The PDK used here is ASAP7 with modified .lib files: the timing, capacitance and power values were changed, while the .lef, .gds and wire RC files are unchanged. All results below are for the modified .lib, and differ from what the original PDK gives.

[config.mk]
export PLATFORM = asap7
export DESIGN_NAME = operand_fetch_flat
export DESIGN_NICKNAME = d
export VERILOG_FILES = /design/src/rtl/mips_pkg.sv /design/src/rtl/operand_fetch_if.sv /design/src/rtl/regfile_2r1w.sv /design/src/rtl/operand_fetch.sv /design/src/flat_wrapper.sv
export SDC_FILE = /design/constraint.sdc
export NUM_CORES = 1
export LEC_CHECK = 0
export BUFFER_PORTS_ARGS = -buffer_cell BUFx2_ASAP7_75t_R
export CAP_MARGIN = 20
export CORE_ASPECT_RATIO = 1.2
export CORE_MARGIN = 2
export CORE_UTILIZATION = 45
export CORNER = TC
export DETAILED_ROUTE_END_ITERATION = 8
export GPL_TIMING_DRIVEN = 0
export HOLD_SLACK_MARGIN = 6.0
export PLACE_DENSITY = 0.72
export SLEW_MARGIN = 20
export SYNTH_ARGS = -nofsm -noshare
export SYNTH_HDL_FRONTEND = slang
export SYNTH_HIERARCHICAL = 1
export SYNTH_MINIMUM_KEEP_SIZE = 0
export SYNTH_SLANG_ARGS = --single-unit
export TC_NLDM_LIB_FILES = /design/modified/asap7sc7p5t_AO_RVT_TT_nldm_211120.lib /design/modified/asap7sc7p5t_INVBUF_RVT_TT_nldm_220122.lib /design/modified/asap7sc7p5t_OA_RVT_TT_nldm_211120.lib /design/modified/asap7sc7p5t_SIMPLE_RVT_TT_nldm_211120.lib /design/modified/asap7sc7p5t_SEQ_RVT_TT_nldm_220123.lib
[constraint.sdc]
# times in ps, capacitances in fF
create_clock -name i_clk -period 420 [get_ports i_clk]
set_clock_uncertainty 5 [all_clocks]
set_input_delay 84 -clock i_clk [delete_from_list [all_inputs] [get_ports i_clk]]
set_output_delay 84 -clock i_clk [all_outputs]
set_load 10 [all_outputs]
[src/rtl/mips_pkg.sv]
// rtl/mips_pkg.sv - shared constants, decode struct and helpers for the issue stage
package mips_pkg;

    localparam int NREG = 8;
    localparam int W    = 16;
    localparam int AW   = 3;

    localparam logic [2:0] ALU_NOP = 3'b000;
    localparam logic [2:0] ALU_ADD = 3'b001;
    localparam logic [2:0] ALU_SUB = 3'b010;
    localparam logic [2:0] ALU_SGE = 3'b011;

    localparam logic [3:0] OPC_NOP  = 4'h0;
    localparam logic [3:0] OPC_ADD  = 4'h1;
    localparam logic [3:0] OPC_SUB  = 4'h2;
    localparam logic [3:0] OPC_SGE  = 4'h3;
    localparam logic [3:0] OPC_ADDI = 4'h4;

    localparam int OPC_MSB = 15;
    localparam int OPC_LSB = 12;
    localparam int RD_MSB  = 11;
    localparam int RD_LSB  = 9;
    localparam int RS_MSB  = 8;
    localparam int RS_LSB  = 6;
    localparam int RT_MSB  = 5;
    localparam int RT_LSB  = 3;
    localparam int IMM_MSB = 5;
    localparam int IMM_LSB = 0;

    // Control bits derived from the opcode alone.
    typedef struct packed {
        logic [2:0] op;
        logic       we;
        logic       illegal;
        logic       use_imm;
        logic       use_rt;
    } decode_t;

    // imm6[5] replicated into the upper bits.
    function automatic logic [W-1:0] sext_imm6(input logic [5:0] imm);
        return {{(W-6){imm[5]}}, imm};
    endfunction

endpackage

[src/rtl/operand_fetch_if.sv]
// rtl/operand_fetch_if.sv - instruction, write-back and issue-bundle signals
interface operand_fetch_if;
    import mips_pkg::*;

    logic          in_valid;
    logic [W-1:0]  in_instr;
    logic          in_ready;

    logic          wb_en;
    logic [AW-1:0] wb_addr;
    logic [W-1:0]  wb_data;

    logic          out_valid;
    logic          out_ready;
    logic [W-1:0]  alu_a;
    logic [W-1:0]  alu_b;
    logic [2:0]    alu_op;
    logic [AW-1:0] rd_out;
    logic          we_out;
    logic          illegal;

    modport master (
        output in_valid, in_instr, wb_en, wb_addr, wb_data, out_ready,
        input  in_ready, out_valid, alu_a, alu_b, alu_op, rd_out, we_out, illegal
    );

    modport slave (
        input  in_valid, in_instr, wb_en, wb_addr, wb_data, out_ready,
        output in_ready, out_valid, alu_a, alu_b, alu_op, rd_out, we_out, illegal
    );

endinterface

[src/rtl/regfile_2r1w.sv]
// rtl/regfile_2r1w.sv - 8x16 register file, two bypassed read ports, one write port
module regfile_2r1w
    import mips_pkg::*;
(
    input  logic          i_clk,
    input  logic          i_rst,
    input  logic [AW-1:0] i_ra_addr,
    input  logic [AW-1:0] i_rb_addr,
    output logic [W-1:0]  o_ra_data,
    output logic [W-1:0]  o_rb_data,
    input  logic          i_wb_en,
    input  logic [AW-1:0] i_wb_addr,
    input  logic [W-1:0]  i_wb_data
);

    logic [W-1:0] r_regs [NREG];

    // Write port; R0 is never written so it stays at its reset value of zero.
    always_ff @(posedge i_clk) begin
        if (i_rst) begin
            for (int i = 0; i < NREG; i++) begin
                r_regs[i] <= '0;
            end
        end else if (i_wb_en && (i_wb_addr != '0)) begin
            r_regs[i_wb_addr] <= i_wb_data;
        end
    end

    // Read port A: R0 forced to zero, same-cycle write-back forwarded.
    always_comb begin
        o_ra_data = '0;
        if (i_ra_addr != '0) begin
            o_ra_data = (i_wb_en && (i_wb_addr == i_ra_addr)) ? i_wb_data : r_regs[i_ra_addr];
        end
    end

    // Read port B: same rules as port A.
    always_comb begin
        o_rb_data = '0;
        if (i_rb_addr != '0) begin
            o_rb_data = (i_wb_en && (i_wb_addr == i_rb_addr)) ? i_wb_data : r_regs[i_rb_addr];
        end
    end

endmodule

[src/rtl/operand_fetch.sv]
// rtl/operand_fetch.sv - decode, hazard scoreboard and registered issue bundle
module operand_fetch
    import mips_pkg::*;
(
    input  logic            i_clk,
    input  logic            i_rst,
    operand_fetch_if.slave  io_bus
);

    logic [3:0]      w_opcode;
    logic [AW-1:0]   w_rd;
    logic [AW-1:0]   w_rs;
    logic [AW-1:0]   w_rt;
    logic [5:0]      w_imm6;
    decode_t         w_dec;

    logic [W-1:0]    w_ra_data;
    logic [W-1:0]    w_rb_data;

    logic [NREG-1:0] w_wb_clear;
    logic [NREG-1:0] w_set;
    logic            w_rs_busy;
    logic            w_rt_busy;
    logic            w_rd_busy;
    logic            w_hazard;
    logic            w_in_ready;
    logic            w_accept;

    logic [NREG-1:0] r_pending;
    logic            r_out_valid;
    logic [W-1:0]    r_alu_a;
    logic [W-1:0]    r_alu_b;
    logic [2:0]      r_alu_op;
    logic [AW-1:0]   r_rd_out;
    logic            r_we_out;
    logic            r_illegal;

    assign w_opcode = io_bus.in_instr[OPC_MSB:OPC_LSB];
    assign w_rd     = io_bus.in_instr[RD_MSB:RD_LSB];
    assign w_rs     = io_bus.in_instr[RS_MSB:RS_LSB];
    assign w_rt     = io_bus.in_instr[RT_MSB:RT_LSB];
    assign w_imm6   = io_bus.in_instr[IMM_MSB:IMM_LSB];

    regfile_2r1w u_regfile (
        .i_clk     (i_clk),
        .i_rst     (i_rst),
        .i_ra_addr (w_rs),
        .i_rb_addr (w_rt),
        .o_ra_data (w_ra_data),
        .o_rb_data (w_rb_data),
        .i_wb_en   (io_bus.wb_en),
        .i_wb_addr (io_bus.wb_addr),
        .i_wb_data (io_bus.wb_data)
    );

    // Opcode decode; unknown opcodes still issue, flagged illegal with no write-back.
    always_comb begin
        w_dec = '{op: ALU_NOP, we: 1'b0, illegal: 1'b0, use_imm: 1'b0, use_rt: 1'b0};
        case (w_opcode)
            OPC_NOP:  w_dec.op = ALU_NOP;
            OPC_ADD:  w_dec = '{op: ALU_ADD, we: 1'b1, illegal: 1'b0, use_imm: 1'b0, use_rt: 1'b1};
            OPC_SUB:  w_dec = '{op: ALU_SUB, we: 1'b1, illegal: 1'b0, use_imm: 1'b0, use_rt: 1'b1};
            OPC_SGE:  w_dec = '{op: ALU_SGE, we: 1'b1, illegal: 1'b0, use_imm: 1'b0, use_rt: 1'b1};
            OPC_ADDI: w_dec = '{op: ALU_ADD, we: 1'b1, illegal: 1'b0, use_imm: 1'b1, use_rt: 1'b0};
            default:  w_dec.illegal = 1'b1;
        endcase
    end

    // Per-register clear from write-back and set from an accepted writing instruction.
    always_comb begin
        w_wb_clear = '0;
        w_set      = '0;
        if (io_bus.wb_en) begin
            w_wb_clear[io_bus.wb_addr] = 1'b1;
        end
        if (w_accept && w_dec.we && (w_rd != '0)) begin
            w_set[w_rd] = 1'b1;
        end
    end

    // A source whose write-back lands this cycle is not a hazard: the bypass supplies it.
    assign w_rs_busy  = (w_rs != '0) && r_pending[w_rs] && !w_wb_clear[w_rs];
    assign w_rt_busy  = w_dec.use_rt && (w_rt != '0) && r_pending[w_rt] && !w_wb_clear[w_rt];
    assign w_rd_busy  = w_dec.we && r_pending[w_rd];
    assign w_hazard   = io_bus.in_valid && (w_rs_busy || w_rt_busy || w_rd_busy);
    assign w_in_ready = !w_hazard && (!r_out_valid || io_bus.out_ready);
    assign w_accept   = io_bus.in_valid && w_in_ready;

    // Scoreboard update; the set term is ORed last so it wins over a same-index clear.
    always_ff @(posedge i_clk) begin
        if (i_rst) begin
            r_pending <= '0;
        end else begin
            r_pending <= (r_pending & ~w_wb_clear) | w_set;
        end
    end

    // Issue bundle register: load on accept, drop valid when drained, hold under backpressure.
    always_ff @(posedge i_clk) begin
        if (i_rst) begin
            r_out_valid <= 1'b0;
            r_alu_a     <= '0;
            r_alu_b     <= '0;
            r_alu_op    <= ALU_NOP;
            r_rd_out    <= '0;
            r_we_out    <= 1'b0;
            r_illegal   <= 1'b0;
        end else if (w_accept) begin
            r_out_valid <= 1'b1;
            r_alu_a     <= w_ra_data;
            r_alu_b     <= w_dec.use_imm ? sext_imm6(w_imm6) : w_rb_data;
            r_alu_op    <= w_dec.op;
            r_rd_out    <= w_rd;
            r_we_out    <= w_dec.we;
            r_illegal   <= w_dec.illegal;
        end else if (io_bus.out_ready) begin
            r_out_valid <= 1'b0;
        end
    end

    assign io_bus.in_ready  = w_in_ready;
    assign io_bus.out_valid = r_out_valid;
    assign io_bus.alu_a     = r_alu_a;
    assign io_bus.alu_b     = r_alu_b;
    assign io_bus.alu_op    = r_alu_op;
    assign io_bus.rd_out    = r_rd_out;
    assign io_bus.we_out    = r_we_out;
    assign io_bus.illegal   = r_illegal;

endmodule

[src/flat_wrapper.sv]
// flat-port wrapper written by rule: the top's interface ports become plain ports
module operand_fetch_flat import mips_pkg::*;
  (i_clk, i_rst, io_bus_in_valid, io_bus_in_instr, io_bus_wb_en, io_bus_wb_addr, io_bus_wb_data, io_bus_out_ready, io_bus_in_ready, io_bus_out_valid, io_bus_alu_a, io_bus_alu_b, io_bus_alu_op, io_bus_rd_out, io_bus_we_out, io_bus_illegal);
  operand_fetch_if io_bus_i ();
  input  logic i_clk;
  input  logic i_rst;
  input wire logic [$bits(io_bus_i.in_valid)-1:0] io_bus_in_valid;
  input wire logic [$bits(io_bus_i.in_instr)-1:0] io_bus_in_instr;
  input wire logic [$bits(io_bus_i.wb_en)-1:0] io_bus_wb_en;
  input wire logic [$bits(io_bus_i.wb_addr)-1:0] io_bus_wb_addr;
  input wire logic [$bits(io_bus_i.wb_data)-1:0] io_bus_wb_data;
  input wire logic [$bits(io_bus_i.out_ready)-1:0] io_bus_out_ready;
  output wire logic [$bits(io_bus_i.in_ready)-1:0] io_bus_in_ready;
  output wire logic [$bits(io_bus_i.out_valid)-1:0] io_bus_out_valid;
  output wire logic [$bits(io_bus_i.alu_a)-1:0] io_bus_alu_a;
  output wire logic [$bits(io_bus_i.alu_b)-1:0] io_bus_alu_b;
  output wire logic [$bits(io_bus_i.alu_op)-1:0] io_bus_alu_op;
  output wire logic [$bits(io_bus_i.rd_out)-1:0] io_bus_rd_out;
  output wire logic [$bits(io_bus_i.we_out)-1:0] io_bus_we_out;
  output wire logic [$bits(io_bus_i.illegal)-1:0] io_bus_illegal;
  assign io_bus_i.in_valid = io_bus_in_valid;
  assign io_bus_i.in_instr = io_bus_in_instr;
  assign io_bus_i.wb_en = io_bus_wb_en;
  assign io_bus_i.wb_addr = io_bus_wb_addr;
  assign io_bus_i.wb_data = io_bus_wb_data;
  assign io_bus_i.out_ready = io_bus_out_ready;
  assign io_bus_in_ready = io_bus_i.in_ready;
  assign io_bus_out_valid = io_bus_i.out_valid;
  assign io_bus_alu_a = io_bus_i.alu_a;
  assign io_bus_alu_b = io_bus_i.alu_b;
  assign io_bus_alu_op = io_bus_i.alu_op;
  assign io_bus_rd_out = io_bus_i.rd_out;
  assign io_bus_we_out = io_bus_i.we_out;
  assign io_bus_illegal = io_bus_i.illegal;
  operand_fetch u_core (.i_clk(i_clk), .i_rst(i_rst), .io_bus(io_bus_i));
endmodule
[asap7_excerpts/config.mk]
# Some lines of asap7/config.mk
# The design's config.mk overrides what is set with ?=.
export DONT_USE_CELLS          = *x1p*_ASAP7* *xp*_ASAP7*
export DONT_USE_CELLS          += SDF* ICG*
export IO_PLACER_H             ?= M4
export IO_PLACER_V             ?= M5
export MIN_ROUTING_LAYER       ?= M2
export MIN_CLK_ROUTING_LAYER   ?= M4
export MAX_ROUTING_LAYER       ?= M7
[asap7_excerpts/tech.lef]
# Some lines of asap7/lef/asap7_tech_1x_201209.lef
LAYER M1
  TYPE ROUTING ;
  DIRECTION VERTICAL ;
  PITCH 0.036 ;
  WIDTH 0.018 ;
END M1
LAYER M2
  TYPE ROUTING ;
  DIRECTION HORIZONTAL ;
  WIDTH 0.018 ;
  PITCH 0.045 0.036 ;
END M2
LAYER M3
  TYPE ROUTING ;
  DIRECTION VERTICAL ;
  PITCH 0.036 ;
  WIDTH 0.018 ;
END M3
LAYER M4
  TYPE ROUTING ;
  DIRECTION HORIZONTAL ;
  PITCH 0.048 ;
  WIDTH 0.024 ;
END M4
LAYER M5
  TYPE ROUTING ;
  DIRECTION VERTICAL ;
  PITCH 0.048 ;
  WIDTH 0.024 ;
END M5
LAYER M6
  TYPE ROUTING ;
  DIRECTION HORIZONTAL ;
  PITCH 0.064 ;
  WIDTH 0.032 ;
END M6
LAYER M7
  TYPE ROUTING ;
  DIRECTION VERTICAL ;
  PITCH 0.064 ;
  WIDTH 0.032 ;
  TYPE ROUTING ;
  DIRECTION VERTICAL ;
END M7
# Some lines of asap7/lef/asap7sc7p5t_28_R_1x_220121a.lef
SITE asap7sc7p5t
  CLASS CORE ;
  SIZE 0.054 BY 0.270 ;
END asap7sc7p5t
[asap7_excerpts/setRC.tcl]
# Some lines of asap7/setRC.tcl
# Resistance in kohm and capacitance in fF, per um of wire. Final timing uses extracted values instead.
set_layer_rc -layer M2 -resistance 4.62311E-02 -capacitance 1.84542E-01
set_layer_rc -layer M3 -resistance 3.63251E-02 -capacitance 1.53955E-01
set_layer_rc -layer M4 -resistance 2.03083E-02 -capacitance 1.89434E-01
set_layer_rc -layer M5 -resistance 1.93005E-02 -capacitance 1.71593E-01
set_layer_rc -layer M6 -resistance 1.18619E-02 -capacitance 1.76146E-01
set_layer_rc -layer M7 -resistance 1.25311E-02 -capacitance 1.47030E-01
set_wire_rc -signal -resistance 3.23151E-02 -capacitance 1.73323E-01
set_wire_rc -clock -resistance 5.13971E-02 -capacitance 1.44549E-01
[asap7_excerpts/modified/cells.lib]
/* modified .lib (not the original values) */
/* Excerpt of the modified library that the flow read. Cells: for some kinds of gate, the type with
   the most total area after synthesis (run 1). Some cells of the worst setup path after synthesis
   (run 1) are included. Some of that path's arcs have their delay table, with only the index points
   near the path's slews and loads. Of an arc's conditions, only those that set its delay on the
   path are kept. The other tables are samples, cut to their first index points. Units and nominal
   conditions, the same in each file, are given once. Everything else is left out. */
/* /design/modified/asap7sc7p5t_AO_RVT_TT_nldm_211120.lib (modified) */
library (asap7sc7p5t_AO_RVT_TT_nldm_211120) {
  delay_model : table_lookup;
  capacitive_load_unit (1,ff);
  leakage_power_unit : "1pW";
  time_unit : "1ps";
  voltage_unit : "1V";
  input_threshold_pct_fall : 50;
  input_threshold_pct_rise : 50;
  nom_voltage : 0.7;
  output_threshold_pct_fall : 50;
  output_threshold_pct_rise : 50;
  slew_lower_threshold_pct_fall : 10;
  slew_lower_threshold_pct_rise : 10;
  slew_upper_threshold_pct_fall : 90;
  slew_upper_threshold_pct_rise : 90;
  lu_table_template (delay_template_7x7_x1) {
    variable_1 : input_net_transition;
    variable_2 : total_output_net_capacitance;
  }
  cell (AO21x1_ASAP7_75t_R) {
    area : 0.08748;
    leakage_power () {
      value : 114.053;
    }
    pin (Y) {
      direction : output;
      function : "(A1 * A2) + (B)";
      timing () {
        related_pin : "A1";
        timing_sense : positive_unate;
        timing_type : combinational;
        cell_rise (delay_template_7x7_x1) {
          index_1 ("5, 10");
          index_2 ("0.72, 1.44");
          values ( \
            "21.2039, 25.3657", \
            "22.6128, 26.7726" \
          );
        }
      }
    }
    pin (A1) {
      direction : input;
      capacitance : 0.467061;
      rise_capacitance : 0.467061;
      fall_capacitance : 0.459882;
    }
    pin (A2) {
      direction : input;
      capacitance : 0.478817;
      rise_capacitance : 0.478817;
      fall_capacitance : 0.478472;
    }
    pin (B) {
      direction : input;
      capacitance : 0.479419;
      rise_capacitance : 0.474188;
      fall_capacitance : 0.479419;
    }
  }
}
/* /design/modified/asap7sc7p5t_INVBUF_RVT_TT_nldm_220122.lib (modified) */
library (asap7sc7p5t_INVBUF_RVT_TT_nldm_211120) {
  lu_table_template (delay_template_7x7_x1) {
    variable_1 : input_net_transition;
    variable_2 : total_output_net_capacitance;
  }
  cell (BUFx2_ASAP7_75t_R) {
    area : 0.0729;
    leakage_power () {
      value : 141.883;
    }
    pin (Y) {
      direction : output;
      function : "A";
    }
    pin (A) {
      direction : input;
      capacitance : 0.432766;
      rise_capacitance : 0.432766;
      fall_capacitance : 0.432726;
    }
  }
  cell (BUFx4f_ASAP7_75t_R) {
    area : 0.11664;
    pin (Y) {
      direction : output;
      function : "A";
      timing () {
        related_pin : "A";
        timing_sense : positive_unate;
        timing_type : combinational;
        cell_fall (delay_template_7x7_x1) {
          index_1 ("20, 40");
          index_2 ("5.76, 11.52");
          values ( \
            "33.2042, 39.8701", \
            "41.3225, 48.1144" \
          );
        }
      }
    }
    pin (A) {
      direction : input;
      capacitance : 0.813394;
      rise_capacitance : 0.813394;
      fall_capacitance : 0.813037;
    }
  }
  cell (BUFx6f_ASAP7_75t_R) {
    area : 0.1458;
    pin (Y) {
      direction : output;
      function : "A";
      timing () {
        related_pin : "A";
        timing_sense : positive_unate;
        timing_type : combinational;
        cell_fall (delay_template_7x7_x1) {
          index_1 ("5, 10, 20");
          index_2 ("5.76, 11.52");
          values ( \
            "23.1735, 27.986", \
            "25.5183, 30.3406", \
            "30.053, 34.8758" \
          );
        }
      }
    }
    pin (A) {
      direction : input;
      capacitance : 0.974325;
      rise_capacitance : 0.973369;
      fall_capacitance : 0.974325;
    }
  }
  cell (INVx1_ASAP7_75t_R) {
    area : 0.04374;
    leakage_power () {
      value : 68.5528;
    }
    pin (Y) {
      direction : output;
      function : "!A";
      timing () {
        related_pin : "A";
        timing_sense : negative_unate;
        timing_type : combinational;
        cell_rise (delay_template_7x7_x1) {
          index_1 ("5, 10");
          index_2 ("0.72, 1.44");
          values ( \
            "7.59787, 10.8254", \
            "9.5693, 12.7775" \
          );
        }
      }
    }
    pin (A) {
      direction : input;
      capacitance : 0.700519;
      rise_capacitance : 0.700519;
      fall_capacitance : 0.700201;
    }
  }
}
/* /design/modified/asap7sc7p5t_OA_RVT_TT_nldm_211120.lib (modified) */
library (asap7sc7p5t_OA_RVT_TT_nldm_211120) {
  lu_table_template (delay_template_7x7_x1) {
    variable_1 : input_net_transition;
    variable_2 : total_output_net_capacitance;
  }
  power_lut_template (power_template_7x7_x1) {
    variable_1 : input_transition_time;
    variable_2 : total_output_net_capacitance;
  }
  cell (OA211x2_ASAP7_75t_R) {
    area : 0.11664;
    leakage_power () {
      value : 210.733;
    }
    pin (Y) {
      direction : output;
      function : "(A1 * B * C) + (A2 * B * C)";
      timing () {
        related_pin : "A2";
        timing_sense : positive_unate;
        timing_type : combinational;
        cell_fall (delay_template_7x7_x1) {
          index_1 ("5, 10, 20");
          index_2 ("1.44, 2.88, 5.76");
          values ( \
            "29.3488, 33.0412, 38.9541", \
            "30.5849, 34.2664, 40.1674", \
            "33.288, 36.9654, 42.8738" \
          );
        }
      }
      internal_power () {
        related_pin : "C";
        when : "(!A1 * A2 * B)";
        rise_power (power_template_7x7_x1) {
          index_1 ("5, 10, 20");
          index_2 ("1.44, 2.88, 5.76");
          values ( \
            "0.164206, 0.1696, 0.176491", \
            "0.162486, 0.168001, 0.175366", \
            "0.161261, 0.166353, 0.173275" \
          );
        }
      }
    }
    pin (A1) {
      direction : input;
      capacitance : 0.571068;
      rise_capacitance : 0.565254;
      fall_capacitance : 0.571068;
    }
    pin (A2) {
      direction : input;
      capacitance : 0.604782;
      rise_capacitance : 0.604482;
      fall_capacitance : 0.604782;
    }
    pin (B) {
      direction : input;
      capacitance : 0.46076;
      rise_capacitance : 0.46076;
      fall_capacitance : 0.453432;
    }
    pin (C) {
      direction : input;
      capacitance : 0.473211;
      rise_capacitance : 0.473211;
      fall_capacitance : 0.463152;
    }
  }
}
/* /design/modified/asap7sc7p5t_SIMPLE_RVT_TT_nldm_211120.lib (modified) */
library (asap7sc7p5t_SIMPLE_RVT_TT_nldm_211120) {
  lu_table_template (delay_template_7x7_x1) {
    variable_1 : input_net_transition;
    variable_2 : total_output_net_capacitance;
  }
  power_lut_template (power_template_7x7_x1) {
    variable_1 : input_transition_time;
    variable_2 : total_output_net_capacitance;
  }
  cell (AND2x2_ASAP7_75t_R) {
    area : 0.08748;
    leakage_power () {
      value : 200.713;
    }
    pin (Y) {
      direction : output;
      function : "(A * B)";
      timing () {
        related_pin : "A";
        timing_sense : positive_unate;
        timing_type : combinational;
        cell_rise (delay_template_7x7_x1) {
          index_1 ("5, 10");
          index_2 ("1.44, 2.88");
          values ( \
            "13.7351, 16.2679", \
            "14.5913, 17.1164" \
          );
        }
      }
    }
    pin (A) {
      direction : input;
      capacitance : 0.386661;
      rise_capacitance : 0.386661;
      fall_capacitance : 0.376082;
    }
    pin (B) {
      direction : input;
      capacitance : 0.421058;
      rise_capacitance : 0.42082;
      fall_capacitance : 0.421058;
    }
  }
  cell (NAND2x1_ASAP7_75t_R) {
    area : 0.08748;
    leakage_power () {
      value : 60.2154;
    }
    pin (Y) {
      direction : output;
      function : "(!A) + (!B)";
      timing () {
        related_pin : "A";
        timing_sense : negative_unate;
        timing_type : combinational;
        cell_rise (delay_template_7x7_x1) {
          index_1 ("5, 10");
          index_2 ("0.72, 1.44, 2.88");
          values ( \
            "9.23562, 11.8738, 17.0193", \
            "10.7623, 13.4871, 18.6154" \
          );
        }
      }
      internal_power () {
        related_pin : "B";
        rise_power (power_template_7x7_x1) {
          index_1 ("5, 10, 20");
          index_2 ("0.72, 1.44");
          values ( \
            "0.168689, 0.175399", \
            "0.162052, 0.16731", \
            "0.155487, 0.159488" \
          );
        }
      }
    }
    pin (A) {
      direction : input;
      capacitance : 1.11891;
      rise_capacitance : 1.11891;
      fall_capacitance : 1.07799;
    }
    pin (B) {
      direction : input;
      capacitance : 1.11907;
      rise_capacitance : 1.11739;
      fall_capacitance : 1.11907;
    }
  }
  cell (NOR2x1_ASAP7_75t_R) {
    area : 0.08748;
    leakage_power () {
      value : 117.35;
    }
    pin (Y) {
      direction : output;
      function : "(!A * !B)";
      timing () {
        related_pin : "B";
        timing_sense : negative_unate;
        timing_type : combinational;
        cell_rise (delay_template_7x7_x1) {
          index_1 ("5, 10, 20");
          index_2 ("5.76, 11.52");
          values ( \
            "19.9121, 35.8306", \
            "21.0215, 36.9589", \
            "23.3567, 39.2415" \
          );
        }
      }
    }
    pin (A) {
      direction : input;
      capacitance : 1.08147;
      rise_capacitance : 1.04084;
      fall_capacitance : 1.08147;
    }
    pin (B) {
      direction : input;
      capacitance : 1.09855;
      rise_capacitance : 1.09855;
      fall_capacitance : 1.09589;
    }
  }
  cell (OR3x1_ASAP7_75t_R) {
    area : 0.08748;
    leakage_power () {
      value : 78.0413;
    }
    pin (Y) {
      direction : output;
      function : "(A) + (B) + (C)";
    }
    pin (A) {
      direction : input;
      capacitance : 0.603339;
      rise_capacitance : 0.603339;
      fall_capacitance : 0.6012;
    }
    pin (B) {
      direction : input;
      capacitance : 0.564123;
      rise_capacitance : 0.552578;
      fall_capacitance : 0.564123;
    }
    pin (C) {
      direction : input;
      capacitance : 0.564415;
      rise_capacitance : 0.551792;
      fall_capacitance : 0.564415;
    }
  }
  cell (OR3x2_ASAP7_75t_R) {
    area : 0.10206;
    pin (Y) {
      direction : output;
      function : "(A) + (B) + (C)";
      timing () {
        related_pin : "C";
        timing_sense : positive_unate;
        timing_type : combinational;
        cell_fall (delay_template_7x7_x1) {
          index_1 ("10, 20");
          index_2 ("5.76, 11.52");
          values ( \
            "33.7812, 41.7509", \
            "35.2641, 43.2267" \
          );
        }
      }
    }
    pin (A) {
      direction : input;
      capacitance : 0.603289;
      rise_capacitance : 0.603289;
      fall_capacitance : 0.602531;
    }
    pin (B) {
      direction : input;
      capacitance : 0.562134;
      rise_capacitance : 0.550536;
      fall_capacitance : 0.562134;
    }
    pin (C) {
      direction : input;
      capacitance : 0.592079;
      rise_capacitance : 0.580273;
      fall_capacitance : 0.592079;
    }
  }
  cell (OR4x1_ASAP7_75t_R) {
    area : 0.10206;
    pin (Y) {
      direction : output;
      function : "(A) + (B) + (C) + (D)";
      timing () {
        related_pin : "D";
        timing_sense : positive_unate;
        timing_type : combinational;
        cell_fall (delay_template_7x7_x1) {
          index_1 ("10, 20");
          index_2 ("0.72, 1.44");
          values ( \
            "27.1329, 30.0548", \
            "28.4753, 31.4122" \
          );
        }
      }
    }
    pin (A) {
      direction : input;
      capacitance : 0.608098;
      rise_capacitance : 0.608098;
      fall_capacitance : 0.604348;
    }
    pin (B) {
      direction : input;
      capacitance : 0.562892;
      rise_capacitance : 0.551895;
      fall_capacitance : 0.562892;
    }
    pin (C) {
      direction : input;
      capacitance : 0.558733;
      rise_capacitance : 0.54777;
      fall_capacitance : 0.558733;
    }
    pin (D) {
      direction : input;
      capacitance : 0.578577;
      rise_capacitance : 0.565888;
      fall_capacitance : 0.578577;
    }
  }
  cell (TIELOx1_ASAP7_75t_R) {
    area : 0.04374;
    leakage_power () {
      value : 2.01982;
    }
    pin (L) {
      direction : output;
      function : "0";
    }
  }
  cell (XNOR2x2_ASAP7_75t_R) {
    area : 0.16038;
    leakage_power () {
      value : 165.576;
    }
    pin (Y) {
      direction : output;
      function : "(A * B) + (!A * !B)";
    }
    pin (A) {
      direction : input;
      capacitance : 1.14773;
      rise_capacitance : 1.1427;
      fall_capacitance : 1.14773;
    }
    pin (B) {
      direction : input;
      capacitance : 1.10961;
      rise_capacitance : 1.10961;
      fall_capacitance : 0.986209;
    }
  }
  cell (XOR2x1_ASAP7_75t_R) {
    area : 0.17496;
    pin (Y) {
      direction : output;
      function : "(A * !B) + (!A * B)";
      timing () {
        related_pin : "B";
        timing_sense : positive_unate;
        timing_type : combinational;
        when : "!A";
        cell_fall (delay_template_7x7_x1) {
          index_1 ("10, 20");
          index_2 ("0.72, 1.44");
          values ( \
            "30.763, 33.3986", \
            "34.9457, 37.6024" \
          );
        }
      }
    }
    pin (A) {
      direction : input;
      capacitance : 1.79242;
      rise_capacitance : 1.79242;
      fall_capacitance : 1.77328;
    }
    pin (B) {
      direction : input;
      capacitance : 1.79664;
      rise_capacitance : 1.79664;
      fall_capacitance : 1.74734;
    }
  }
}
/* /design/modified/asap7sc7p5t_SEQ_RVT_TT_nldm_220123.lib (modified) */
library (asap7sc7p5t_SEQ_RVT_TT_nldm_220123) {
  lu_table_template (delay_template_7x7) {
    variable_1 : input_net_transition;
    variable_2 : total_output_net_capacitance;
  }
  power_lut_template (passive_power_template_7x1) {
    variable_1 : input_transition_time;
  }
  cell (DFFHQNx1_ASAP7_75t_R) {
    area : 0.2916;
    leakage_power () {
      value : 298.658;
    }
    pin (QN) {
      direction : output;
      function : "IQN";
      timing () {
        related_pin : "CLK";
        timing_sense : non_unate;
        timing_type : rising_edge;
        cell_rise (delay_template_7x7) {
          index_1 ("5, 10, 20");
          index_2 ("0.72, 1.44, 2.88");
          values ( \
            "47.3545, 52.2761, 60.2918", \
            "49.0974, 54.0246, 62.0421", \
            "52.3883, 57.3169, 65.3335" \
          );
        }
      }
    }
    pin (CLK) {
      direction : input;
      capacitance : 0.417768;
      rise_capacitance : 0.417531;
      fall_capacitance : 0.417768;
      internal_power () {
        when : "(!D * !QN)";
        fall_power (passive_power_template_7x1) {
          index_1 ("5, 10, 20");
          values ( \
            "0.413163, 0.410692, 0.406444" \
          );
        }
      }
    }
    pin (D) {
      direction : input;
      capacitance : 0.491763;
      rise_capacitance : 0.491763;
      fall_capacitance : 0.489021;
    }
    ff (IQN,IQNN) {
      clocked_on : "CLK";
      next_state : "!D";
    }
  }
}
(results with the modified .lib)
; After elaboration in Yosys (flattened, before gate mapping)
; Memory sizes are Yosys's and may differ from the RTL's.
; Cells that the tools add are included.
; Widths: inputs -> output; s select.
[totals]
mem_bits_rw = 128
out_inout_bits = 42
ff_bits = 49
n_memories = 1
[memory_table]
columns = name, depth, word_bits, read_ports, rd_clocked_by_memory_dff, write_ports, line
row1 = u_core.u_regfile.r_regs, 8, 16, 2, 0, 8, regfile_2r1w.sv:16  ; logic [W-1:0] r_regs [NREG];
[op_classes]
n_lt_le_gt_ge = 6
reduce_logical = 34
mux = 35
bitwise = 3
n_eq_ne = 6
[ops]
columns = operator, count
row1 = $mux 16, 6
row2 = $mux 1, 17
row3 = $logic_and 1x1->1, 16
row4 = $lt 3x4->1 const B, 4
row5 = $mux 8, 2
row6 = $reduce_or 16->1, 1
row7 = $bmux 1 s3, 5
row8 = $reduce_bool 3->1, 4
row9 = $and 8x8->8, 1
row10 = $eq 4x2->1 const B, 2
row11 = $not 8->8, 1
row12 = $or 8x8->8, 1
row13 = $demux 1 s3, 2
row14 = $eq 3x3->1, 2
row15 = $ge 3x1->1 const B, 2
row16 = $pmux 2 s3, 1
row17 = $reduce_or 5->1, 1
row18 = $eq 4x1->1 const B, 1
row19 = $eq 4x3->1 const B, 1
row20 = $logic_not 1->1, 4
row21 = $logic_not 4->1, 1
row22 = $pmux 2 s2, 1
row23 = $reduce_or 4->1, 1
row24 = $logic_or 1x1->1, 3
row25 = 4 further kinds, 4

; Depth between registers and ports, before layout
; Gate-level depths: netlist (run 1).
[depth]
ltp_word = 19
ltp_mapped = 10
depth_no_buf = 8

; Modules after synthesis
; The synthesis (run 1) kept the hierarchy.
[modules_own_cells]
columns = module, area_each_um2, instances, seq_area_each_um2, cells_per_inst
row1 = regfile_2r1w, 106.624, 1, 32.659, 896
row2 = operand_fetch, 39.468, 1, 13.997, 339

; Worst setup path after synthesis (run 1)
; OpenSTA, ideal clock, no wires.
[synth_timing]
path_type = input-to-output
start = input io_bus_in_instr[3]
end = output io_bus_in_ready
t_arrival_ps = 338.9
path_stages = 9
path_slack_ps = -7.9
required_ps = 331.0
path_cell_list = BUFx6f -> XOR2x1 -> OR4x1 -> OA21x2 -> OA211x2 -> OR3x2 -> BUFx4f -> OA21x2 -> NOR2x1
[synth_via]
elab_chain_len = 9
word_cells_on_any_way = 14
classes_between = mux (4) / reduce/logical (10)
[synth_rtl]
columns = element, line
row1 = "start, declared", flat_wrapper.sv:8  ; input wire logic [$bits(io_bus_i.in_instr)-1:0] io_bus_in_instr;
row2 = $bmux 1 s3 or $reduce_bool 3->1 (tied branches), operand_fetch.sv:83  ; assign w_rt_busy = w_dec.use_rt && (w_rt != '0) && r_pending[w_rt] && !w_wb_clear[w_rt];
row3 = $mux 1 (not written as such) or $logic_and 1x1->1 (tied branches), operand_fetch.sv:83
row4 = $logic_and 1x1->1 or $logic_not 1->1 (tied branches), operand_fetch.sv:83
row5 = $logic_and 1x1->1 (*), operand_fetch.sv:83
row6 = $logic_or 1x1->1 (*) (2 in series), operand_fetch.sv:85  ; assign w_hazard = io_bus.in_valid && (w_rs_busy || w_rt_busy || w_rd_busy);
row7 = $logic_and 1x1->1 (*), operand_fetch.sv:85
row8 = $logic_not 1->1 (*), operand_fetch.sv:86  ; assign w_in_ready = !w_hazard && (!r_out_valid || io_bus.out_ready);
row9 = $logic_and 1x1->1 (*), operand_fetch.sv:86
row10 = "end, declared", flat_wrapper.sv:13  ; output wire logic [$bits(io_bus_i.in_ready)-1:0] io_bus_in_ready;
; Every way passes the cells marked *; elsewhere a longest branch is shown, timed or not. The select of a mux whose other input is x is not followed.

; Worst setup path after layout (run 1)
[layout_timing]
start = register u_core.r_pending[3]
end = output io_bus_in_ready
[layout_via]
elab_chain_len = 9
word_cells_on_any_way = 16
classes_between = mux (6) / reduce/logical (10)
[layout_rtl]
columns = element, line
row1 = "start, declared", operand_fetch.sv:29  ; logic [NREG-1:0] r_pending;
row2 = "start signal, assigned", operand_fetch.sv:94  ; r_pending <= (r_pending & ~w_wb_clear) | w_set;
row3 = $bmux 1 s3 (on tied branches), "operand_fetch.sv:82, operand_fetch.sv:83"
row4 = $mux 1 (on tied branches), "operand_fetch.sv:82, operand_fetch.sv:83"
row5 = $logic_and 1x1->1 (on tied branches) (2 in series), "operand_fetch.sv:82, operand_fetch.sv:83"
row6 = $logic_or 1x1->1, operand_fetch.sv:85
row7 = $logic_or 1x1->1 (*), operand_fetch.sv:85
row8 = $logic_and 1x1->1 (*), operand_fetch.sv:85
row9 = $logic_not 1->1 (*), operand_fetch.sv:86
row10 = $logic_and 1x1->1 (*), operand_fetch.sv:86
; Marks and branches as above.

; Use of the excerpt's cells after synthesis (run 1)
[synth_cell_usage]
columns = cell, count, total_area_um2
row1 = DFFHQNx1, 160, 46.656
row2 = OA211x2, 159, 18.546
row3 = NAND2x1, 108, 9.448
row4 = OR3x1, 88, 7.698
row5 = INVx1, 157, 6.867
row6 = BUFx2, 88, 6.415
row7 = AO21x1, 65, 5.686
row8 = AND2x2, 33, 2.887
row9 = BUFx6f, 12, 1.750
row10 = OR4x1, 12, 1.225
row11 = NOR2x1, 10, 0.875
row12 = XNOR2x2, 5, 0.802
row13 = XOR2x1, 4, 0.700
row14 = BUFx4f, 4, 0.467
row15 = OR3x2, 1, 0.102
row16 = TIELOx1, 1, 0.044
row17 = types not in the excerpt (19), 328, 35.925
row18 = total, 1235, 146.092

; Cell delays on the worst setup path before layout (run 1)
; OpenSTA, ideal clock, no wires.
[synth_path_start]
path_type = input-to-output
input_arrival_ps = 84.0
[synth_arcs]
columns = cell, pins, edges, in_slew_ps, load_fF, arc_delay_ps, out_arrival_ps
row1 = BUFx6f, A to Y, fall to fall, 0.0, 7.13, 22.0, 106.0
row2 = XOR2x1, B to Y, fall to fall, 16.4, 1.09, 34.8, 140.8
row3 = OR4x1, D to Y, fall to fall, 19.8, 0.66, 28.2, 169.0
row4 = OA21x2, B to Y, fall to fall, 9.8, 0.60, 15.7, 184.7
row5 = OA211x2, A2 to Y, fall to fall, 8.0, 0.59, 27.9, 212.6
row6 = OR3x2, C to Y, fall to fall, 11.8, 5.93, 34.3, 246.9
row7 = BUFx4f, A to Y, fall to fall, 21.5, 6.05, 34.1, 281.0
row8 = OA21x2, A2 to Y, fall to fall, 19.1, 1.10, 25.3, 306.3
row9 = NOR2x1, B to Y, fall to rise, 9.5, 10.00, 32.6, 338.9
[synth_path_end]
t_arrival_ps = 338.9
required_ps = 331.0
path_slack_ps = -7.9

(results with the modified .lib)
==> results.sh, run 1 <==
export IMPL_wire_per_inst_um=2.78
export IMPL_maxSlewViolCount=0
export IMPL_drv_cap=0
export IMPL_fp_dieH_um=23.7
export IMPL_cp_top_family="compound AO/OA/AOI/OAI gates"
export IMPL_min_path_cells=3
export IMPL_p_seq_share_pct=38.4
export IMPL_finish_utilization_pct=50.3
export IMPL_antenna_cells=0
export IMPL_initial_core_util_pct=45.9
export IMPL_nets=1356
export IMPL_power_frac_comb_pct=29.6
export IMPL_synth_top_area_cell="DFFHQNx1"
export IMPL_synth_warning_count=34
export IMPL_hold_start="io_bus_in_instr[11]"
export IMPL_setup_tns_ps=-32.5
export IMPL_clk_latency_ps=106
export IMPL_vias=11715
export IMPL_overflow=0
export IMPL_htreeDepth=4
export IMPL_drive_above_1_share_pct=43.4
export IMPL_placed_cells=1438
export IMPL_pwr_share_clk_pct=32.0
export IMPL_detail_route_antenna_nets=0
export IMPL_timing_rr_start="u_core/r_pending[3]"
export IMPL_hold_viol=0
export IMPL_synth_top_area_share_pct=31.9
export IMPL_totalWireLength_mm=4.09
export IMPL_critPathRequiredTime_ps=331
export IMPL_r2r_end="u_core/io_bus.alu_a[6]"
export IMPL_crit_chain="NAND2x1 > OA211x2 > OA211x2 > OA211x2 > OR3x2 > OA21x2 > NOR2x2 > BUFx12f"
export IMPL_cts_tree="built"
export IMPL_clkSinkCount=160
export IMPL_p_switching_mw=0.360
export IMPL_violations="setup timing"
export IMPL_ys_ff_latch=160
export IMPL_routed_via_density=7.95
export IMPL_rows=72
export IMPL_numCtsBuffers=17
export IMPL_fin_hold_ws_ps=15.8
export IMPL_netSwitchingFraction_pct=38.0
export IMPL_io_pins=82
export IMPL_r2r_setup_slack_ps=55
export IMPL_grt_pass1_wl_mm=5.94
export IMPL_rsz0062_at_grt="yes"
export IMPL_crit_top_cell="OA211x2"
export IMPL_power_density_nw_per_um2=5930
export IMPL_synth_most_common_cell="DFFHQNx1"
export IMPL_areaGrowthSynthToFinish_pct=9.42
export IMPL_r2r_cells=9
export IMPL_gp_congestion=0.639
export IMPL_synth_nets=1275
export IMPL_cts_root_buf="BUFx4"
export IMPL_coreArea_um2=318
export IMPL_cts_max_path_buffers=2
export IMPL_place_ws_ps=-88.5
export IMPL_crit_arrival_ps=364
export IMPL_ys_flop_type="DFFHQNx1"
export IMPL_fin_cells=1473
export IMPL_first_pass_iters=4
export IMPL_placed_area_um2=155
export IMPL_startpoint_type="flop"
export IMPL_crit_path_end_kind="output port"
export IMPL_clk_pin_slew_ps=20
export IMPL_period_minus_slack_ps=453
export IMPL_first_global_vias=10081
export IMPL_leakage_nw=181
export IMPL_postSynthCellCount=1235
export IMPL_status="finished, violations left"
export IMPL_min_to="u_core/r_pending[2]"
export IMPL_dieArea_um2=485
export IMPL_drt_iter0_markers=362
export IMPL_min_path_type="input port to flop"
export IMPL_synth_seq_area_share_pct=31.9
export IMPL_numPortBuffers=59
export IMPL_hpwl_mm=3.16
export IMPL_critPathBufInv=1
export IMPL_fin_area_um2=160
export IMPL_grt_max_degree=17
export IMPL_internal_power_mw=0.588
export IMPL_synth_common_cells="DFFHQNx1 (160), OA211x2 (159), INVx1 (157), OA21x2 (125), NAND2x1 (108)"
export IMPL_crit_type="flop to output port"
export IMPL_syn_area_per_cell_um2=0.118
export IMPL_synth_area_top_cells="DFFHQNx1 (32%), OA211x2 (13%), OA21x2 (8.7%)"
export IMPL_fin_crit_sh_pct=108
export IMPL_num_fill_cells=1725
export IMPL_layout_setup_ws_ps=-32.5
export IMPL_worst_pin_slew_ps=103
export IMPL_grtUsageTotal_pct=9.92
export IMPL_fin_total_pwr_mw=0.948
export IMPL_drc=0
export IMPL_max_stage_delay_ps=66
export IMPL_fmax_mhz=2210
export IMPL_syn_area_um2=146
export IMPL_ir_drop_uv=2830
export IMPL_die_w_um=20.4
export IMPL_finalSetupViolCount=1
export IMPL_synthArstFlopShare_pct=0
export IMPL_cp_slowest_cell="DFFHQNx1"
export IMPL_synth_cell_types=35
export IMPL_relSlewSlack_pct=67.8
export IMPL_path_max_fanout=3
worst reg2reg max path, delay by kind of cell, from the launching register on:
kind | cells | stage delay (ps)
AOI/OAI and AO/OA | 4 | 128
DFF | 1 | 66
buffers and inverters | 2 | 84
and+or+nand+nor | 3 | 67
state kept, by name, indices dropped and copies added, names as in the netlist:
register and flops:
u_core/u_regfile/r_regs 112, u_core/io_bus.alu_a 16, u_core/io_bus.alu_b 16, u_core/r_pending 8, u_core/io_bus.rd_out 3, u_core/io_bus.alu_op 2, u_core/io_bus.illegal 1, u_core/io_bus.out_valid 1
u_core/io_bus.we_out 1
cell usage in the layout, fill, tap and decap left out, drive strengths merged:
cell type,instances
BUF,221
OA33,8
NOR3,1
XNOR2,5
AO21,69
NOR2,10
AND3,17
OR3,89
OR2,6
AO221,8
XOR2,7
OA21,125
AND5,1
AND4,6
OR4,12
NAND3,3
NAND2,109
OA211,159
INV,167
OAI22,2
OR5,4
AO32,6
TIELO,1
OAI21,100
AND2,33
DFFHQN,160
per-layer routing:
layer / track usage (%) / wire length, um / share of wire, % / vias to the layer above
M4: 2.40 / 491 / 12 / 75
M5: 2.75 / 143 / 3.5 / 0
M6: 0 / 0 / 0 / 0
M2: 22.9 / 1490 / 36 / 6307
M7: 0 / 0 / 0 / -
M1: - / - / - / 4427
M3: 20.1 / 1970 / 48 / 906
what timing repair did:
| action | CTS | global route |
|---|---|---|
| endpoints found under the setup margin | 1 | 1 |
| setup buffers | 3 | 0 |
| hold endpoints to repair | 0 | 1 |
| hold buffers | 0 | 1 |
| resized for setup | 4 | 0 |
| pin swaps | 1 | 0 |
cell type report:
| type | count | area, um^2 | share of cell area [%] |
|---|---|---|---|
| Sequential cell | 160 | 46.7 | 29.2 |
| Tie cell | 1 | 0.0437 | 0.0274 |
| Tap cell | 144 | 4.20 | 2.63 |
| Buffer | 136 | 11.8 | 7.39 |
| Timing Repair Buffer | 63 | 4.83 | 3.02 |
| Clock inverter | 10 | 0.773 | 0.483 |
| Clock buffer | 22 | 4.02 | 2.52 |
| Multi-Input combinational cell | 780 | 80.7 | 50.5 |
| Inverter | 157 | 6.87 | 4.30 |
cells by family after synthesis:
kind of cell / share of synthesized area [%]
buffers and inverters: 12.9
and+or+nand+nor: 18.0
xor gates and xnor gates: 1.36
AOI/OAI and AO/OA: 35.9
other: 0.0299
DFF: 31.9
worst max-delay path by stage:
stage / endpoint / startpoint / slack [ps] / cells after the start
CTS: io_bus_in_ready / u_core/r_pending[3] / -36 / 8
detailed placement: io_bus_in_ready / io_bus_in_instr[3] / -89 / 11
floorplan: io_bus_in_ready / io_bus_in_instr[3] / 2 / 9
finish: io_bus_in_ready / u_core/r_pending[3] / -33 / 8
global route: io_bus_in_ready / u_core/r_pending[3] / -45 / 8
global placement: io_bus_in_ready / io_bus_in_instr[3] / -89 / 11
power by group through the flow:
| stage | sequential [mW] | clock [mW] | combinational [mW] |
|---|---|---|---|
| after floorplan | 0.375 | 0 | 0.229 |
| after global placement | 0.377 | 0 | 0.276 |
| after detailed placement | 0.377 | 0 | 0.277 |
| after CTS | 0.364 | 0.304 | 0.279 |
| after global routing | 0.365 | 0.318 | 0.290 |
| final | 0.364 | 0.304 | 0.280 |
Note: power is estimated with default switching activity, not from simulation.
==> inputs of run 2 (changes only) <==
==> constraint.sdc (replaced) <==
# times in ps, capacitances in fF
create_clock -name i_clk -period 420 [get_ports i_clk]
set_clock_uncertainty 5 [all_clocks]
set_input_delay 84 -clock i_clk [delete_from_list [all_inputs] [get_ports i_clk]]
set_output_delay 84 -clock i_clk [all_outputs]
set_load 1 [all_outputs]
(results with the modified .lib)
==> results.sh, run 2 (same netlist as run 1, synthesis figures left out) <==
export IMPL_status="finished, violations left"
export IMPL_violations="setup timing"
export IMPL_numPortBuffers=59
export IMPL_final_common_cell="DFFHQNx1"
export IMPL_setup_tns_ps=-24.5
export IMPL_fin_hold_ws_ps=15.5
export IMPL_fin_crit_sh_pct=106
export IMPL_relSlewSlack_pct=68.1
export IMPL_drt_iter0_markers=380
export IMPL_htreeDepth=4
export IMPL_critPathRequiredTime_ps=331
export IMPL_gp_congestion=0.643
export IMPL_clk_pin_slew_ps=20
export IMPL_ir_drop_uv=2580
export IMPL_die_w_um=20.4
export IMPL_grt_pass1_wl_mm=5.95
export IMPL_numCtsBuffers=17
export IMPL_max_stage_delay_ps=67
export IMPL_overflow=0
export IMPL_fmax_mhz=2250
export IMPL_hold_viol=0
export IMPL_power_density_nw_per_um2=5740
export IMPL_areaGrowthSynthToFinish_pct=9.40
export IMPL_top_register="u_core/u_regfile/r_regs"
export IMPL_min_path_type="input port to flop"
export IMPL_first_pass_iters=4
export IMPL_crit_type="flop to output port"
export IMPL_dieArea_um2=485
export IMPL_r2r_setup_slack_ps=55
export IMPL_crit_arrival_ps=355
export IMPL_leakage_nw=181
export IMPL_finalSetupViolCount=1
export IMPL_fin_cells=1473
export IMPL_layout_setup_ws_ps=-24.5
export IMPL_crit_top_cell="OA211x2"
export IMPL_crit_chain="NAND2x1 > OA211x2 > OA211x2 > OA211x2 > OR3x2 > OA21x2 > NOR2x1 > BUFx3"
export IMPL_first_global_vias=10082
export IMPL_fp_dieH_um=23.7
export IMPL_antenna_cells=0
export IMPL_cts_root_buf="BUFx4"
export IMPL_crit_path_end_kind="output port"
export IMPL_drc=0
export IMPL_maxSlewViolCount=0
export IMPL_placed_cells=1438
export IMPL_drive_above_1_share_pct=43.3
export IMPL_path_max_fanout=3
export IMPL_io_pins=82
export IMPL_clk_latency_ps=107
export IMPL_startpoint_type="flop"
export IMPL_initial_core_util_pct=45.9
export IMPL_cts_tree="built"
export IMPL_finish_utilization_pct=50.2
export IMPL_hpwl_mm=3.17
export IMPL_largest_reg_flops=112
export IMPL_worst_pin_slew_ps=102
export IMPL_place_ws_ps=-63.5
export IMPL_rows=72
export IMPL_clkSinkCount=160
export IMPL_routed_via_density=7.96
export IMPL_cts_max_path_buffers=2
export IMPL_period_minus_slack_ps=444
export IMPL_wire_per_inst_um=2.79
export IMPL_drv_cap=0
export IMPL_nets=1356
export IMPL_grt_max_degree=17
export IMPL_cp_slowest_cell="DFFHQNx1"
export IMPL_totalWireLength_mm=4.10
export IMPL_coreArea_um2=318
export IMPL_rsz0062_at_grt="yes"
export IMPL_vias=11732
export IMPL_final_cell_mix="DFFHQNx1 (160), OA211x2 (159), INVx1 (157)"
export IMPL_detail_route_antenna_nets=0
export IMPL_grtUsageTotal_pct=9.93
==> run 2: changes by cell type in the layout (fill, tap and decap cells not counted) <==
cell | before | now
INVx3 | 6 | 4
BUFx12f | 3 | 2
BUFx16f | 1 | 2
BUFx3 | 30 | 31
BUFx4f | 4 | 3
INVx2 | 1 | 2
INVx4 | 2 | 3
NOR2x1 | 9 | 10
NOR2x2 | 1 | 0
==> run 2: path summary, 6_finish.rpt <==
path | from | end | cells past startpoint
max | u_core/r_pending[3] | io_bus_in_ready | 8
max reg2reg | u_core/r_pending[3] | u_core/io_bus.alu_a[2] | 9
min reg2reg | u_core/io_bus.we_out | u_core/io_bus.we_out | 2
min | io_bus_in_instr[11] | u_core/r_pending[2] | 3
==> run 2: cell type report <==
type | instances | area (um^2)
Inverter | 157 | 6.87
Timing Repair Buffer | 63 | 4.65
Clock buffer | 22 | 4.23
Buffer | 136 | 11.8
Multi-Input combinational cell | 780 | 80.6
Sequential cell | 160 | 46.7
Fill cell | 1711 | 158
Tie cell | 1 | 0.0437
Clock inverter | 10 | 0.773
Tap cell | 144 | 4.20
==> run 2: metrics by stage <==
stage                     power [mW]  instance area (um^2)
after global routing           0.945                   160
final                          0.918                   160
after detailed placement       0.613                   155
after CTS                      0.917                   160
after floorplan                0.563                   146
after global placement         0.611                   155
==> run 2: per-layer routing <==
metal,wire (um),GRT usage (%)
M4,484,2.56
M5,127,2.71
M2,1500,22.6
M6,0,0
M7,0,0
M3,1990,20.3
==> run 2: report_power, final <==
group / switching, mW / internal, mW
combinational: 0.134 / 0.104
clock: 0.172 / 0.144
sequential: 0.0171 / 0.347
total: 0.323 / 0.595
==> run 2: worst max-delay path, delay by kind of cell (launching register included) <==
family          cells  cell delay [ps]
compound gates      4              117
buf+inv             1               21
flops               1               67
simple gates        3               44
==> run 2: repair_timing <==
action,4_1_cts,5_1_grt
hold buffers,1,0
setup buffers,3,0
gates cloned,0,0
hold endpoints to repair,1,0
setup endpoints to repair,1,1
pin swaps,1,0
gates resized for setup,1,0
